### config.mk
export PLATFORM = ihp-sg13g2
export DESIGN_NAME = alu_arbiter
export DESIGN_NICKNAME = d
export VERILOG_FILES = /design/src/rtl/cirno_pkg.sv /design/src/rtl/rr_arbiter.sv /design/src/rtl/alu_arbiter.sv
export SDC_FILE = /design/constraint.sdc
export NUM_CORES = 1
export LEC_CHECK = 0
export ABC_AREA = 1
export BUFFER_PORTS_ARGS = -buffer_cell sg13g2_buf_2
export CORE_MARGIN = 22
export CORE_UTILIZATION = 30
export CTS_BUF_LIST = sg13g2_buf_16
export CTS_CLUSTER_DIAMETER = 50
export DETAILED_ROUTE_END_ITERATION = 6
export MAX_ROUTING_LAYER = Metal4
export SLEW_MARGIN = 0
export SYNTH_ARGS = -nofsm -noshare
export SYNTH_HDL_FRONTEND = slang
export SYNTH_SLANG_ARGS = --single-unit
### constraint.sdc
create_clock -name clk -period 1 [get_ports clk]
set_input_delay 0.05 -clock clk [delete_from_list [all_inputs] [get_ports clk]]
set_output_delay 0.05 -clock clk [all_outputs]
set_load 0.01 [all_outputs]
### src/rtl/cirno_pkg.sv
// cirno_pkg: definitions shared by the ALU arbiter and the other controllers
// that sit in front of the shared 8-bit ALU.
//   - DataWidth       : ALU operand/result width
//   - Alu* constants  : ALU function codes, passed through undecoded
//   - alu_arb_state_t : ALU arbiter transaction states
package cirno_pkg;

    localparam int unsigned DataWidth = 8;

    localparam logic [3:0] AluAdd = 4'b0101;
    localparam logic [3:0] AluSub = 4'b0100;
    localparam logic [3:0] AluShl = 4'b1110;
    localparam logic [3:0] AluShr = 4'b0111;
    localparam logic [3:0] AluXor = 4'b0001;
    localparam logic [3:0] AluAnd = 4'b0011;
    localparam logic [3:0] AluOr  = 4'b0010;
    localparam logic [3:0] AluCmp = 4'b0110;
    localparam logic [3:0] AluSh  = 4'b1010;

    typedef enum logic [1:0] {
        StIdle  = 2'd0,
        StIssue = 2'd1,
        StWait  = 2'd2,
        StResp  = 2'd3
    } alu_arb_state_t;

endpackage

### src/rtl/rr_arbiter.sv
// rr_arbiter: combinational round-robin picker.
//   req_i   : request vector
//   ptr_i   : index of the highest-priority requester (must be < NREQ)
//   grant_o : one-hot grant, all zero when no request is set
//   idx_o   : index of the granted requester (0 when none)
// The search starts at ptr_i and wraps around.
module rr_arbiter #(
    parameter int unsigned NREQ = 2,
    parameter int unsigned IdxW = (NREQ > 1) ? $clog2(NREQ) : 1
) (
    input  logic [NREQ-1:0] req_i,
    input  logic [IdxW-1:0] ptr_i,
    output logic [NREQ-1:0] grant_o,
    output logic [IdxW-1:0] idx_o
);

    logic            found;
    int unsigned     cand;
    logic [IdxW-1:0] cand_idx;

    always_comb begin
        grant_o  = '0;
        idx_o    = '0;
        found    = 1'b0;
        cand     = 0;
        cand_idx = '0;
        for (int unsigned off = 0; off < NREQ; off++) begin
            cand     = (32'(ptr_i) + off) % NREQ;
            cand_idx = IdxW'(cand);
            if (!found && req_i[cand_idx]) begin
                found           = 1'b1;
                grant_o[cand_idx] = 1'b1;
                idx_o           = cand_idx;
            end
        end
    end

endmodule

### src/rtl/alu_arbiter.sv
// alu_arbiter: shares one registered ALU between NREQ requesters.
//   clk, rst_n                : clock, synchronous active-low reset
//   req_valid/req_ready       : request handshake, req_ready one-hot (IDLE only)
//   req_x/req_y/req_funct     : packed per-requester operands and function
//   resp_valid/resp_ready     : one-hot response handshake to the owner
//   resp_result/resp_cmp      : shared response data, held while in RESP
//   alu_en/alu_x/alu_y/alu_funct : ALU drive, operands held outside ISSUE
//   alu_result/alu_cmp        : ALU registered outputs
// One transaction: IDLE (accept) -> ISSUE (alu_en) -> WAIT (capture) -> RESP.
module alu_arbiter
    import cirno_pkg::*;
#(
    parameter int unsigned NREQ = 2,
    parameter int unsigned W    = DataWidth
) (
    input  logic              clk,
    input  logic              rst_n,
    input  logic [NREQ-1:0]   req_valid,
    output logic [NREQ-1:0]   req_ready,
    input  logic [NREQ*W-1:0] req_x,
    input  logic [NREQ*W-1:0] req_y,
    input  logic [NREQ*4-1:0] req_funct,
    output logic [NREQ-1:0]   resp_valid,
    input  logic [NREQ-1:0]   resp_ready,
    output logic [W-1:0]      resp_result,
    output logic              resp_cmp,
    output logic              alu_en,
    output logic [W-1:0]      alu_x,
    output logic [W-1:0]      alu_y,
    output logic [3:0]        alu_funct,
    input  logic [W-1:0]      alu_result,
    input  logic              alu_cmp
);

    localparam int unsigned IdxW = (NREQ > 1) ? $clog2(NREQ) : 1;

    alu_arb_state_t  state_q, state_d;
    logic [IdxW-1:0] ptr_q, ptr_d;
    logic [IdxW-1:0] owner_q, owner_d;
    logic            alu_en_q, alu_en_d;
    logic [W-1:0]    alu_x_q, alu_x_d;
    logic [W-1:0]    alu_y_q, alu_y_d;
    logic [3:0]      alu_funct_q, alu_funct_d;
    logic [NREQ-1:0] resp_valid_q, resp_valid_d;
    logic [W-1:0]    resp_result_q, resp_result_d;
    logic            resp_cmp_q, resp_cmp_d;

    logic [NREQ-1:0] grant;
    logic [IdxW-1:0] win_idx;
    logic            accept;

    rr_arbiter #(
        .NREQ (NREQ),
        .IdxW (IdxW)
    ) u_rr_arbiter (
        .req_i   (req_valid),
        .ptr_i   (ptr_q),
        .grant_o (grant),
        .idx_o   (win_idx)
    );

    // Grant only ever covers valid requesters, so any grant in IDLE is a handshake.
    assign req_ready = (state_q == StIdle) ? grant : '0;
    assign accept    = (state_q == StIdle) && (|grant);

    always_comb begin
        state_d       = state_q;
        ptr_d         = ptr_q;
        owner_d       = owner_q;
        alu_en_d      = 1'b0;
        alu_x_d       = alu_x_q;
        alu_y_d       = alu_y_q;
        alu_funct_d   = alu_funct_q;
        resp_valid_d  = resp_valid_q;
        resp_result_d = resp_result_q;
        resp_cmp_d    = resp_cmp_q;

        unique case (state_q)
            StIdle: begin
                if (accept) begin
                    alu_x_d     = req_x[win_idx*W +: W];
                    alu_y_d     = req_y[win_idx*W +: W];
                    alu_funct_d = req_funct[win_idx*4 +: 4];
                    owner_d     = win_idx;
                    ptr_d       = (win_idx == IdxW'(NREQ - 1)) ? '0 : win_idx + 1'b1;
                    alu_en_d    = 1'b1;
                    state_d     = StIssue;
                end
            end
            StIssue: begin
                state_d = StWait;
            end
            StWait: begin
                // ALU registered its result at the end of ISSUE.
                resp_result_d = alu_result;
                resp_cmp_d    = alu_cmp;
                resp_valid_d  = NREQ'(1) << owner_q;
                state_d       = StResp;
            end
            StResp: begin
                if (resp_ready[owner_q]) begin
                    resp_valid_d = '0;
                    state_d      = StIdle;
                end
            end
            default: begin
                state_d = StIdle;
            end
        endcase
    end

    always_ff @(posedge clk) begin
        if (!rst_n) begin
            state_q       <= StIdle;
            ptr_q         <= '0;
            owner_q       <= '0;
            alu_en_q      <= 1'b0;
            alu_x_q       <= '0;
            alu_y_q       <= '0;
            alu_funct_q   <= '0;
            resp_valid_q  <= '0;
            resp_result_q <= '0;
            resp_cmp_q    <= 1'b0;
        end else begin
            state_q       <= state_d;
            ptr_q         <= ptr_d;
            owner_q       <= owner_d;
            alu_en_q      <= alu_en_d;
            alu_x_q       <= alu_x_d;
            alu_y_q       <= alu_y_d;
            alu_funct_q   <= alu_funct_d;
            resp_valid_q  <= resp_valid_d;
            resp_result_q <= resp_result_d;
            resp_cmp_q    <= resp_cmp_d;
        end
    end

    assign alu_en      = alu_en_q;
    assign alu_x       = alu_x_q;
    assign alu_y       = alu_y_q;
    assign alu_funct   = alu_funct_q;
    assign resp_valid  = resp_valid_q;
    assign resp_result = resp_result_q;
    assign resp_cmp    = resp_cmp_q;

endmodule

==> Implementation_results.wiki, run 1 <==
{| class="wikitable"
! Metric !! Value
|-
| Status || completed
|-
| Total of endpoints with negative setup slack in the final report || 0
|-
| Worst hold slack || 0.0552 ns
|-
| Finished Layout Cells || 387
|-
| Unrepaired setup endpoints after global routing || yes
|-
| Final wirelength || 8.40 mm
|-
| Power density normalized to cell area || 987 nW/um^2
|-
| Commonest cells after routing, fill and taps aside || sg13g2_buf_2, sg13g2_inv_1, sg13g2_dfrbpq_1, sg13g2_tiehi, sg13g2_a21oi_1
|-
| Startpoint of the most critical setup path || state_q[1]$_SDFFE_PN0P_
|-
| Post-Synthesis Mean Instance Area || 15.1 sq um
|-
| Final standard cell area without fillers || 5050 sq um
|-
| Total global routing track utilization || 7.04%
|-
| Register-to-Register Setup Slack || 0.06 ns
|-
| Placed Instances || 372
|-
| Routed via count divided by cell count || 4.75
|-
| Total number of vias || 1837
|-
| Design internal power || 0.00395 W
|-
| Data arrival time of the critical path || 0.97 ns
|-
| Instance area after placement || 4580 sq um
|-
| Final net count || 440
|-
| Actual transition at the worst max-transition pin || 0.193 ns
|-
| Area enclosed by the die boundary || 23500 sq um
|-
| Cell-by-cell trace of the critical path || nor2_2 -> nand3_1 -> buf_4 -> buf_1 -> nor2b_1 -> nor2_1 -> a21oi_1
|-
| Buffers on Ports || 88
|-
| Endpoint kind of the worst setup timing path || register
|-
| Total of max-cap violations || 0
|-
| Switching power || 0.00103 W
|-
| Top cell type by total area after synthesis || sg13g2_dfrbpq_1
|-
| Hold_buf cts || 0
|-
| Max VDD drop || 6.91 mV
|-
| Proportion of power drawn by the clock network || 36.7%
|-
| Yosys top cell area share || 49.1%
|-
| Startpoint kind of the worst setup timing path || register
|-
| CTS H-tree lvls || 3
|-
| Capture endpoint of the worst hold path || resp_result[7]$_SDFFE_PN0P_
|-
| Clock sinks || 36
|-
| Mean routed wirelength per cell || 21.7 um
|-
| Total negative slack for setup checks || 0 ns
|-
| Total standard cell area after synthesis || 3590 sq um
|-
| Number of fill cells || 749
|-
| CTS tree || done
|-
| Num ports || 89
|-
| Clock buffers created by TritonCTS || 9
|-
| Final weighted congestion of routability-driven global placement || 0.664
|-
| Post-DRT Antenna Nets || 0
|-
| Yosys Warn Count || 1
|-
| Synth Instances || 238
|-
| Die boundary width || 153 um
|-
| Worst flop-to-flop path startpoint || state_q[1]$_SDFFE_PN0P_
|-
| Worst max-slew margin expressed relative to the limit || 92.3%
|-
| Fmax achieved || 1070 MHz
|-
| Global-route wire length before repair || 13.0 mm
|-
| Share of final-layout standard cells stronger than drive strength 1 || 32.8%
|-
| Post-route minimum period || 0.937 ns
|-
| Clk root buf || sg13g2_buf_16
|-
| Number of antenna violations at the first check in global routing || 0
|-
| Required time reported for the critical path endpoint || 1.03 ns
|-
| Grt ovf || 0
|-
| Number of register bits inferred by synthesis || 36
|-
| Sequential cell area fraction in the yosys report || 49.1%
|-
| Via count of the first global-routing pass || 2021
|-
| Total number of placement rows || 28
|-
| Tap cell count || 0
|-
| Remaining routing DRC violations || 0
|-
| Number of diodes || 0
|-
| Critical-path top delay cell || sg13g2_dfrbpq_1
|-
| Clock-pin transition on the worst setup and hold timing paths || 0.02 ns
|-
| Number of DRC markers in iteration 0 || 59
|-
| Post-DP HPWL || 6.94 mm
|-
| Largest fanout on the critical path || 8
|-
| Leak || 430 nW
|-
| Source-to-sink clock delay at the later pin of the worst-skew pair || 0.16 ns
|-
| Maximum number of pins on one net before global-route repair || 9
|-
| Die Ht || 153 um
|-
| End of the worst register-to-register path || alu_x[3]$_SDFFE_PN0P_
|-
| Clock buffer depth || 2
|-
| Clock Skews || 0.00187 ns
|-
| Category of the critical setup timing path || register to register
|-
| Switching part of the total power || 20.8%
|-
| Number of max-fanout violations in the final report || 0
|-
| Part of the total power dissipated in combinational logic || 16.9%
|-
| Post-synth cell types || 21
|-
| Crit-path max cell delay || 0.19 ns
|-
| Portion of total power attributed to sequential cells || 46.4%
|-
| Area grow syn2layout || 40.6%
|-
| Cell types occupying the most area after synthesis || sg13g2_dfrbpq_1, sg13g2_a21oi_1, sg13g2_inv_1, sg13g2_nand3_1, sg13g2_nor2_1
|-
| Number of search-and-repair iterations in the first detailed-routing pass || 4
|-
| Core box area || 11500 sq um
|-
| Worst Hold Class || primary input to register
|-
| Final standard cell utilization of the core || 43.8%
|-
| Share of the clock period used by the worst path after layout || 93.7%
|-
| Starting Density || 31.1%
|-
| Hold Crit Start || alu_result[7]
|-
| Hold Path Stages || 3
|-
| Most common cell after layout, fill and taps aside || sg13g2_buf_2
|-
| Hold Vio Cnt, Final || 0
|-
| Cells on worst reg2reg path || 7
|-
| Final Max Tran Viols || 0
|}
worst max path at each step:
stage / end / slack [ns] / cells past startpoint
6_report: alu_x[3]$_SDFFE_PN0P_ / 0.06 / 7
5_1_grt: alu_y[2]$_SDFFE_PN0P_ / -0.01 / 7
4_1_cts: alu_x[6]$_SDFFE_PN0P_ / 0.03 / 7
3_5_place_dp: alu_x[6]$_SDFFE_PN0P_ / 0.04 / 7
3_3_place_gp: alu_x[3]$_SDFFE_PN0P_ / 0.04 / 6
2_1_floorplan: alu_y[6]$_SDFFE_PN0P_ / 0.17 / 7
through the flow:
step,power [W],setup slack [ns]
final,0.00498,0.0632
after detailed placement,0.00316,0.0359
after global routing,0.00520,-0.0133
after global placement,0.00315,0.0380
after CTS,0.00502,0.0309
after floorplan,0.00287,0.171
kinds of logic after synthesis:
family	Yosys count	synth area share [%]
flops	36	49.1
simple gates	106	26.3
compound gates	44	11.3
buf+inv	51	13.0
other cells	1	0.202
layer usage:
layer   global-route usage, %  wire, um
Metal4                      0        34
Metal3                   7.90      3730
Metal2                   13.0      4640
Metal5                      -         0
sequential cells by signal, summed over array words and instances, names as in the netlist:
name	cells
ptr_q	1
alu_y	8
state_q	2
resp_cmp	1
alu_funct	4
resp_result	8
alu_x	8
owner_q	1
resp_valid	2
alu_en	1
power by group through the flow:
stage	clock [W]	combinational, W	sequential, W
finish	0.00183	0.000841	0.00231
global route	0.00192	0.000953	0.00233
CTS	0.00187	0.000842	0.00231
detailed placement	0	0.000839	0.00233
global placement	0	0.000830	0.00232
floorplan	0	0.000519	0.00235
synthesized netlist by cell type:
master and instances:
sg13g2_a21oi_1 31, sg13g2_a21oi_2 1, sg13g2_buf_1 3, sg13g2_buf_16 2
sg13g2_buf_2 3, sg13g2_buf_4 4, sg13g2_buf_8 3, sg13g2_dfrbpq_1 36
sg13g2_inv_1 34, sg13g2_inv_2 2, sg13g2_nand2_1 18, sg13g2_nand2_2 3
sg13g2_nand3_1 20, sg13g2_nand3b_1 3, sg13g2_nor2_1 24, sg13g2_nor2_2 2
sg13g2_nor2b_1 8, sg13g2_nor2b_2 11, sg13g2_nor3_1 17, sg13g2_o21ai_1 12
sg13g2_tiehi 1
final cells by class:
class                           instances  area, sq um  area share (%)
Tie cell                               36          261            5.18
Clock inverter                          4         21.8           0.431
Timing Repair Buffer                  116         1040            20.7
Multi-Input combinational cell        150         1350            26.7
Inverter                               36          200            3.95
Clock buffer                            9          408            8.09
Sequential cell                        36         1760            34.9
timing repair:
item / in CTS / in global routing
gates resized for setup: 0 / 6
endpoints found under the setup margin: 0 / 17
setup buffers: 0 / 2
worst max-delay path: cells and delay by family (launching register included):
kind / cells / cell delay (ns)
and+or+nand+nor: 4 / 0.32
DFF: 1 / 0.19
AOI/OAI and AO/OA: 1 / 0.07
buffers and inverters: 2 / 0.23
Power figures use the tool's default switching activity.
==> run 2, diff against run 1 <==
- ABC_AREA: 1 -> unset
==> run 2 against run 1 <==
Compared with the run above:
- setup slack better by 0.029 ns
- sequential share of layout area up 3.1 points
- register-to-register slack better by 0.04 ns
- worst hold slack better by 0.0044 ns
- cell count down 18%
- sequential power down 5%
- clock skew up 0.0021 ns
- non-clock buffer count down 5
- first-iteration DRC count down 29%
- largest cell class unchanged
==> Implementation_results.wiki, run 2 <==
{| class="wikitable"
! Metric !! Value
|-
| Post-synth cell types || 27
|-
| Top cell type by total area after synthesis || sg13g2_dfrbpq_1
|-
| Hold Vio Cnt, Final || 0
|-
| Area of the multi-input gates || 1120 sq um
|-
| Most common cell after layout, fill and taps aside || sg13g2_buf_2
|-
| Yosys Warn Count || 1
|-
| Number of antenna violations at the first check in global routing || 0
|-
| Finished Layout Cells || 317
|-
| Placed Instances || 303
|-
| Die Ht || 145 um
|-
| Hold Crit Start || req_funct[4]
|-
| Data arrival time of the critical path || 0.86 ns
|-
| Cell types occupying the most area after synthesis || sg13g2_dfrbpq_1, sg13g2_a21oi_1, sg13g2_a22oi_1, sg13g2_nand2_1, sg13g2_nand2_2
|-
| Number of register bits inferred by synthesis || 36
|-
| Capture endpoint of the worst hold path || alu_funct[0]$_SDFFE_PN0P_
|-
| Total of endpoints with negative setup slack in the final report || 0
|-
| Most numerous cell in the Yosys netlist || sg13g2_dfrbpq_1
|-
| Number of diodes || 0
|-
| Synth Instances || 168
|-
| Total of max-cap violations || 0
|-
| Post-Synthesis Mean Instance Area || 18.1 sq um
|-
| Die boundary width || 145 um
|-
| Commonest cells after routing, fill and taps aside || sg13g2_buf_2, sg13g2_tiehi, sg13g2_dfrbpq_1
|-
| Share of the clock period used by the worst path after layout || 90.7%
|-
| Post-DRT Antenna Nets || 0
|-
| Cells on worst reg2reg path || 6
|-
| Post-route minimum period || 0.907 ns
|-
| Total number of placement rows || 26
|-
| Power density normalized to cell area || 985 nW/um^2
|-
| Actual transition at the worst max-transition pin || 0.182 ns
|-
| Total negative slack for setup checks || 0 ns
|-
| Number of search-and-repair iterations in the first detailed-routing pass || 4
|-
| Global-route wire length before repair || 11.7 mm
|-
| Grt ovf || 0
|-
| End of the worst register-to-register path || alu_y[2]$_SDFFE_PN0P_
|-
| Num ports || 89
|-
| Clock Skews || 0.00398 ns
|-
| Clock buffers created by TritonCTS || 9
|-
| Yosys top cell area share || 57.9%
|-
| Tap cell count || 0
|-
| Most frequent cells after synthesis || sg13g2_dfrbpq_1, sg13g2_a21oi_1, sg13g2_nand2_1
|-
| Post-DP HPWL || 6.37 mm
|-
| Metal4 routing resource usage after global routing || 0%
|-
| Maximum number of pins on one net before global-route repair || 9
|-
| Number of fill cells || 600
|-
| Unrepaired setup endpoints after global routing || no
|-
| Largest fanout on the critical path || 8
|-
| Max VDD drop || 10.8 mV
|-
| Area grow syn2layout || 52.4%
|-
| Status || completed
|-
| Endpoint kind of the worst setup timing path || output port
|-
| CTS H-tree lvls || 3
|-
| Required time reported for the critical path endpoint || 0.95 ns
|-
| Final wirelength || 7.68 mm
|-
| CTS tree || done
|-
| Via count of the first global-routing pass || 1697
|-
| Buffers on Ports || 88
|-
| Total standard cell area after synthesis || 3050 sq um
|-
| Instance area after placement || 4180 sq um
|-
| Source-to-sink clock delay at the later pin of the worst-skew pair || 0.16 ns
|-
| Final standard cell area without fillers || 4640 sq um
|-
| Setup Slack @ Placement || 0.0307 ns
|-
| Clock-pin transition on the worst setup and hold timing paths || 0.02 ns
|-
| Worst max-slew margin expressed relative to the limit || 92.7%
|-
| Remaining routing DRC violations || 0
|-
| Total global routing track utilization || 7.13%
|-
| Metal3 Resource Use GR || 7.44%
|-
| Fmax achieved || 1100 MHz
|-
| Clk root buf || sg13g2_buf_16
|-
| Number of DRC markers in iteration 0 || 42
|-
| Area used by sequential logic in the layout || 1770 sq um
|-
| Leak || 356 nW
|-
| Main synth FF type || sg13g2_dfrbpq_1
|-
| Slack of the critical path || 0.0926 ns
|-
| Final weighted congestion of routability-driven global placement || 0.683
|-
| Clock buffer depth || 2
|-
| Total number of vias || 1572
|-
| Starting Density || 30.9%
|-
| Routing layer with the top usage in global route || Metal2
|-
| Category of the critical setup timing path || register to output port
|-
| Area enclosed by the die boundary || 21000 sq um
|-
| Routed via count divided by cell count || 4.96
|-
| Final net count || 370
|-
| Share of final-layout standard cells stronger than drive strength 1 || 39.4%
|-
| Startpoint kind of the worst setup timing path || register
|-
| Sequential cell area fraction in the yosys report || 57.9%
|-
| Clock sinks || 36
|-
| Number of max-fanout violations in the final report || 0
|-
| Final Max Tran Viols || 0
|-
| Core box area || 9860 sq um
|-
| Metal2 track demand over resource in global routing || 13.9%
|-
| Hold Path Stages || 3
|-
| Register-to-Register Setup Slack || 0.10 ns
|-
| Worst Hold Class || primary input to register
|-
| Worst flop-to-flop path startpoint || state_q[0]$_SDFFE_PN0P_
|-
| Mean routed wirelength per cell || 24.2 um
|}
run 2: cell types whose count changed after synthesis, moves of 6 or more:
cell	delta
sg13g2_nor3_1	-15
sg13g2_nand2b_1	+10
sg13g2_nor2b_2	-11
sg13g2_inv_1	-31
sg13g2_a22oi_1	+19
sg13g2_nand2_2	+6
sg13g2_nor2_1	-19
sg13g2_nand3_1	-19
sg13g2_nor2b_1	-7
run 2: report_power, final:
group / switching [W] / internal [W] / total, W
Combinational: 0.000291 / 0.000282 / 0.000573
Clock: 0.000491 / 0.00132 / 0.00181
Sequential: 0.0000508 / 0.00214 / 0.00219
run 2: per-layer routing:
layer | wire length (um) | vias to the layer above
Metal5 | 0 | -
Metal1 | - | 872
Metal4 | 116 | 0
Metal3 | 3090 | 24
Metal2 | 4470 | 676
run 2: how the worst max path moves through the flow:
stage                            start                          end  slack (ns)  cells after the start
2_1_floorplan  state_q[1]$_SDFFE_PN0P_        alu_x[0]$_SDFFE_PN0P_        0.14                      6
3_3_place_gp   state_q[1]$_SDFFE_PN0P_  resp_result[1]$_SDFFE_PN0P_        0.05                      4
3_5_place_dp   state_q[1]$_SDFFE_PN0P_  resp_result[7]$_SDFFE_PN0P_        0.03                      4
4_1_cts        state_q[1]$_SDFFE_PN0P_                 req_ready[1]       0.004                      5
5_1_grt        state_q[1]$_SDFFE_PN0P_    alu_funct[2]$_SDFFE_PN0P_       0.009                      5
6_report       state_q[0]$_SDFFE_PN0P_                 req_ready[1]        0.09                      5
run 2: kinds of logic (layout without fill, tap and decap cells):
logic type	Yosys count	count (layout)	share of synthesized area (%)
AO/OA/AOI/OAI	61	61	19.8
buffers and inverters	14	128	5.42
flip-flops	36	36	57.9
multiplexers	1	1	0.596
other	1	36	0.238
AND/OR/NAND/NOR	55	55	16.0
run 2: timing repair:
item / CTS / global route
setup buffers: 0 / 1
hold buffers: 0 / 0
endpoints found under the setup margin: 0 / 28
gates resized for setup: 0 / 6
run 2: worst max-delay path, cell delays in order, from the launching register on:
cell,delay [ns]
sg13g2_dfrbpq_2,0.20
sg13g2_nor2_2,0.10
sg13g2_nand3_1,0.16
sg13g2_inv_4,0.06
sg13g2_buf_8,0.09
sg13g2_buf_2,0.09
run 2: stage by stage:
step                      util (%)  hold WS, ns  total power, W
final                         47.1       0.0597         0.00457
after global routing          47.1       0.0525         0.00474
after CTS                     46.8       0.0486         0.00461
after detailed placement      42.4        0.220         0.00277
after global placement        42.4        0.217         0.00276
after floorplan                  -        0.137         0.00251
run 2: cell type report:
class,instances,area share [%]
Sequential cell,36,38.1
Multi-Input combinational cell,117,24.1
Timing Repair Buffer,111,22.3
Clock buffer,9,8.80
Tie cell,36,5.63
Inverter,4,0.586
Clock inverter,4,0.469
==> run 3, diff against run 2 <==
- ABC_CLOCK_PERIOD_IN_PS: unset -> 1000
- BUFFER_PORTS_ARGS: -buffer_cell sg13g2_buf_2 -> -buffer_cell sg13g2_buf_4
- CAP_MARGIN: unset -> 25
==> run 3 against run 2 <==
Compared with the run above:
- global-route usage grew 0.21 points
- die area unchanged
- clock power barely moved
- critical endpoint is now owner_q$_SDFFE_PN0P_
==> Implementation_results.wiki, run 3 (synthesized netlist as in run 2, its figures left out) <==
{| class="wikitable"
! Metric !! Value
|-
| Status || completed
|-
| Final weighted congestion of routability-driven global placement || 0.682
|-
| Setup Slack @ Placement || 0.0410 ns
|-
| Post-DP HPWL || 6.54 mm
|-
| Starting Density || 30.9%
|-
| Endpoint kind of the worst setup timing path || register
|-
| Final standard cell utilization of the core || 51.9%
|-
| Worst flop-to-flop path startpoint || state_q[0]$_SDFFE_PN0P_
|-
| Tap cell count || 0
|-
| Startpoint kind of the worst setup timing path || register
|-
| Source-to-sink clock delay at the later pin of the worst-skew pair || 0.16 ns
|-
| CTS tree || done
|-
| Largest fanout on the critical path || 4
|-
| Clock buffer depth || 2
|-
| Via count of the first global-routing pass || 1754
|-
| Area enclosed by the die boundary || 21000 sq um
|-
| Global-route wire length before repair || 11.9 mm
|-
| Routed via count divided by cell count || 4.98
|-
| Post-DRT Antenna Nets || 0
|-
| Total of max-cap violations || 0
|-
| Cells on worst reg2reg path || 8
|-
| Total number of placement rows || 26
|-
| Power density normalized to cell area || 912 nW/um^2
|-
| Most common cell after layout, fill and taps aside || sg13g2_buf_4
|-
| Grt ovf || 0
|-
| Fmax achieved || 1070 MHz
|-
| Total number of vias || 1600
|-
| Die boundary width || 145 um
|-
| Actual transition at the worst max-transition pin || 0.232 ns
|-
| Num ports || 89
|-
| Data arrival time of the critical path || 0.97 ns
|-
| Total global routing track utilization || 7.34%
|-
| Number of max-fanout violations in the final report || 0
|-
| Final Max Tran Viols || 0
|-
| Maximum number of pins on one net before global-route repair || 9
|-
| Share of final-layout standard cells stronger than drive strength 1 || 39.6%
|-
| Finished Layout Cells || 321
|-
| Commonest cells after routing, fill and taps aside || sg13g2_buf_4, sg13g2_tiehi, sg13g2_dfrbpq_1
|-
| Length of routed Metal3 wiring || 3.25 mm
|-
| Area grow syn2layout || 68.1%
|-
| Instance area after placement || 4620 sq um
|-
| Post-route minimum period || 0.931 ns
|-
| Clock-pin transition on the worst setup and hold timing paths || 0.02 ns
|-
| Total of endpoints with negative setup slack in the final report || 0
|-
| Number of antenna violations at the first check in global routing || 0
|-
| Leak || 334 nW
|-
| Max VDD drop || 7.55 mV
|-
| Clock buffers created by TritonCTS || 9
|-
| Category of the critical setup timing path || register to register
|-
| Final net count || 374
|-
| Core box area || 9860 sq um
|-
| Routed length on Metal2 || 4.56 mm
|-
| Number of fill cells || 584
|-
| CP dominant cell by count || sg13g2_buf_1
|-
| Share of the clock period used by the worst path after layout || 93.1%
|-
| Cell-by-cell trace of the critical path || nor2_2 -> nand3_1 -> buf_4 -> buf_1 -> buf_1 -> buf_1 -> o21ai_1 -> and2_1
|-
| Worst Hold Class || primary input to register
|-
| Crit-path max cell delay || 0.19 ns
|-
| PnR Total Power || 0.00467 W
|-
| End of the worst register-to-register path || owner_q$_SDFFE_PN0P_
|-
| Final wirelength || 7.87 mm
|-
| Final standard cell area without fillers || 5120 sq um
|-
| Clock sinks || 36
|-
| Mean routed wirelength per cell || 24.5 um
|-
| Required time reported for the critical path endpoint || 1.04 ns
|-
| Buffers on Ports || 88
|-
| Metal4 Wirelength || 67 um
|-
| Worst setup path endpoint || owner_q$_SDFFE_PN0P_
|-
| Number of diodes || 0
|-
| Remaining routing DRC violations || 0
|-
| Worst max-slew margin expressed relative to the limit || 90.7%
|-
| Startpoint of the most critical setup path || state_q[0]$_SDFFE_PN0P_
|-
| Slack of the critical path || 0.0689 ns
|-
| Hold Vio Cnt, Final || 0
|-
| Clock Skews || 0.00227 ns
|-
| Placed Instances || 302
|-
| Hold Path Stages || 3
|-
| Register-to-Register Setup Slack || 0.07 ns
|-
| CTS H-tree lvls || 3
|-
| Clk root buf || sg13g2_buf_16
|-
| Unrepaired setup endpoints after global routing || yes
|-
| Critical-path top delay cell || sg13g2_dfrbpq_1
|-
| Number of DRC markers in iteration 0 || 73
|-
| Number of search-and-repair iterations in the first detailed-routing pass || 4
|-
| Die Ht || 145 um
|}
-- run 3: cell types whose count changed in the layout (fill, tap and decap cells not counted) --
cell             previous run  this run
sg13g2_buf_4                2        90
sg13g2_nand2b_2             2         1
sg13g2_nor2b_1              0         1
sg13g2_nor2_1               5         4
sg13g2_dfrbpq_2             2         1
sg13g2_nor2_2               2         3
sg13g2_nand2b_1             9        10
sg13g2_buf_2               92        10
sg13g2_buf_8                3         1
sg13g2_dfrbpq_1            34        35
sg13g2_nor2b_2              1         0
-- run 3: critical path: cells and delay by family (launching register included) --
kind	cells	cell delay (ns)
compound gates	1	0.04
buf+inv	4	0.29
flops	1	0.19
simple gates	3	0.30
-- run 3: metrics by stage --
step,setup TNS [ns],hold WS [ns]
2_1_floorplan,0,0.137
3_3_place_gp,0,0.215
3_5_place_dp,0,0.217
4_1_cts,0,0.0446
5_1_grt,-0.00325,0.0422
6_report,0,0.0534
-- run 3: worst min path at each step --
stage,startpoint,to,slack (ns)
floorplan,rst_n,owner_q$_SDFFE_PN0P_,0.14
global placement,req_y[13],alu_y[5]$_SDFFE_PN0P_,0.21
detailed placement,req_y[11],alu_y[3]$_SDFFE_PN0P_,0.22
CTS,alu_result[5],resp_result[5]$_SDFFE_PN0P_,0.04
global route,alu_result[5],resp_result[5]$_SDFFE_PN0P_,0.04
finish,req_y[13],alu_y[5]$_SDFFE_PN0P_,0.05
-- run 3: per-layer routing --
metal | global-route usage (%) | vias to the layer above | share of wire [%]
Metal4 | 0 | 0 | 0.85
Metal1 | - | 889 | -
Metal3 | 7.69 | 16 | 41
Metal5 | - | - | 0
Metal2 | 14.2 | 695 | 58
-- run 3: where the power goes --
part | switching (W) | internal, W
logic | 0.000292 | 0.000378
clock network | 0.000489 | 0.00132
registers | 0.0000540 | 0.00214
total | 0.000835 | 0.00383
-- run 3: timing repair --
action	in CTS	in global routing
hold buffers	0	0
pin swaps	1	1
setup buffers	4	2
resized for setup	0	7
setup endpoints to repair	1	19
-- run 3: final cells by class --
cell class / instances / area (sq um) / area share [%]
inverters: 4 / 27.2 / 0.532
repair buffers: 115 / 1520 / 29.7
clock inverters: 4 / 21.8 / 0.425
flip-flops and latches: 36 / 1770 / 34.5
clock buffers: 9 / 408 / 7.97
multi-input cells: 117 / 1110 / 21.8
tie cells: 36 / 261 / 5.10
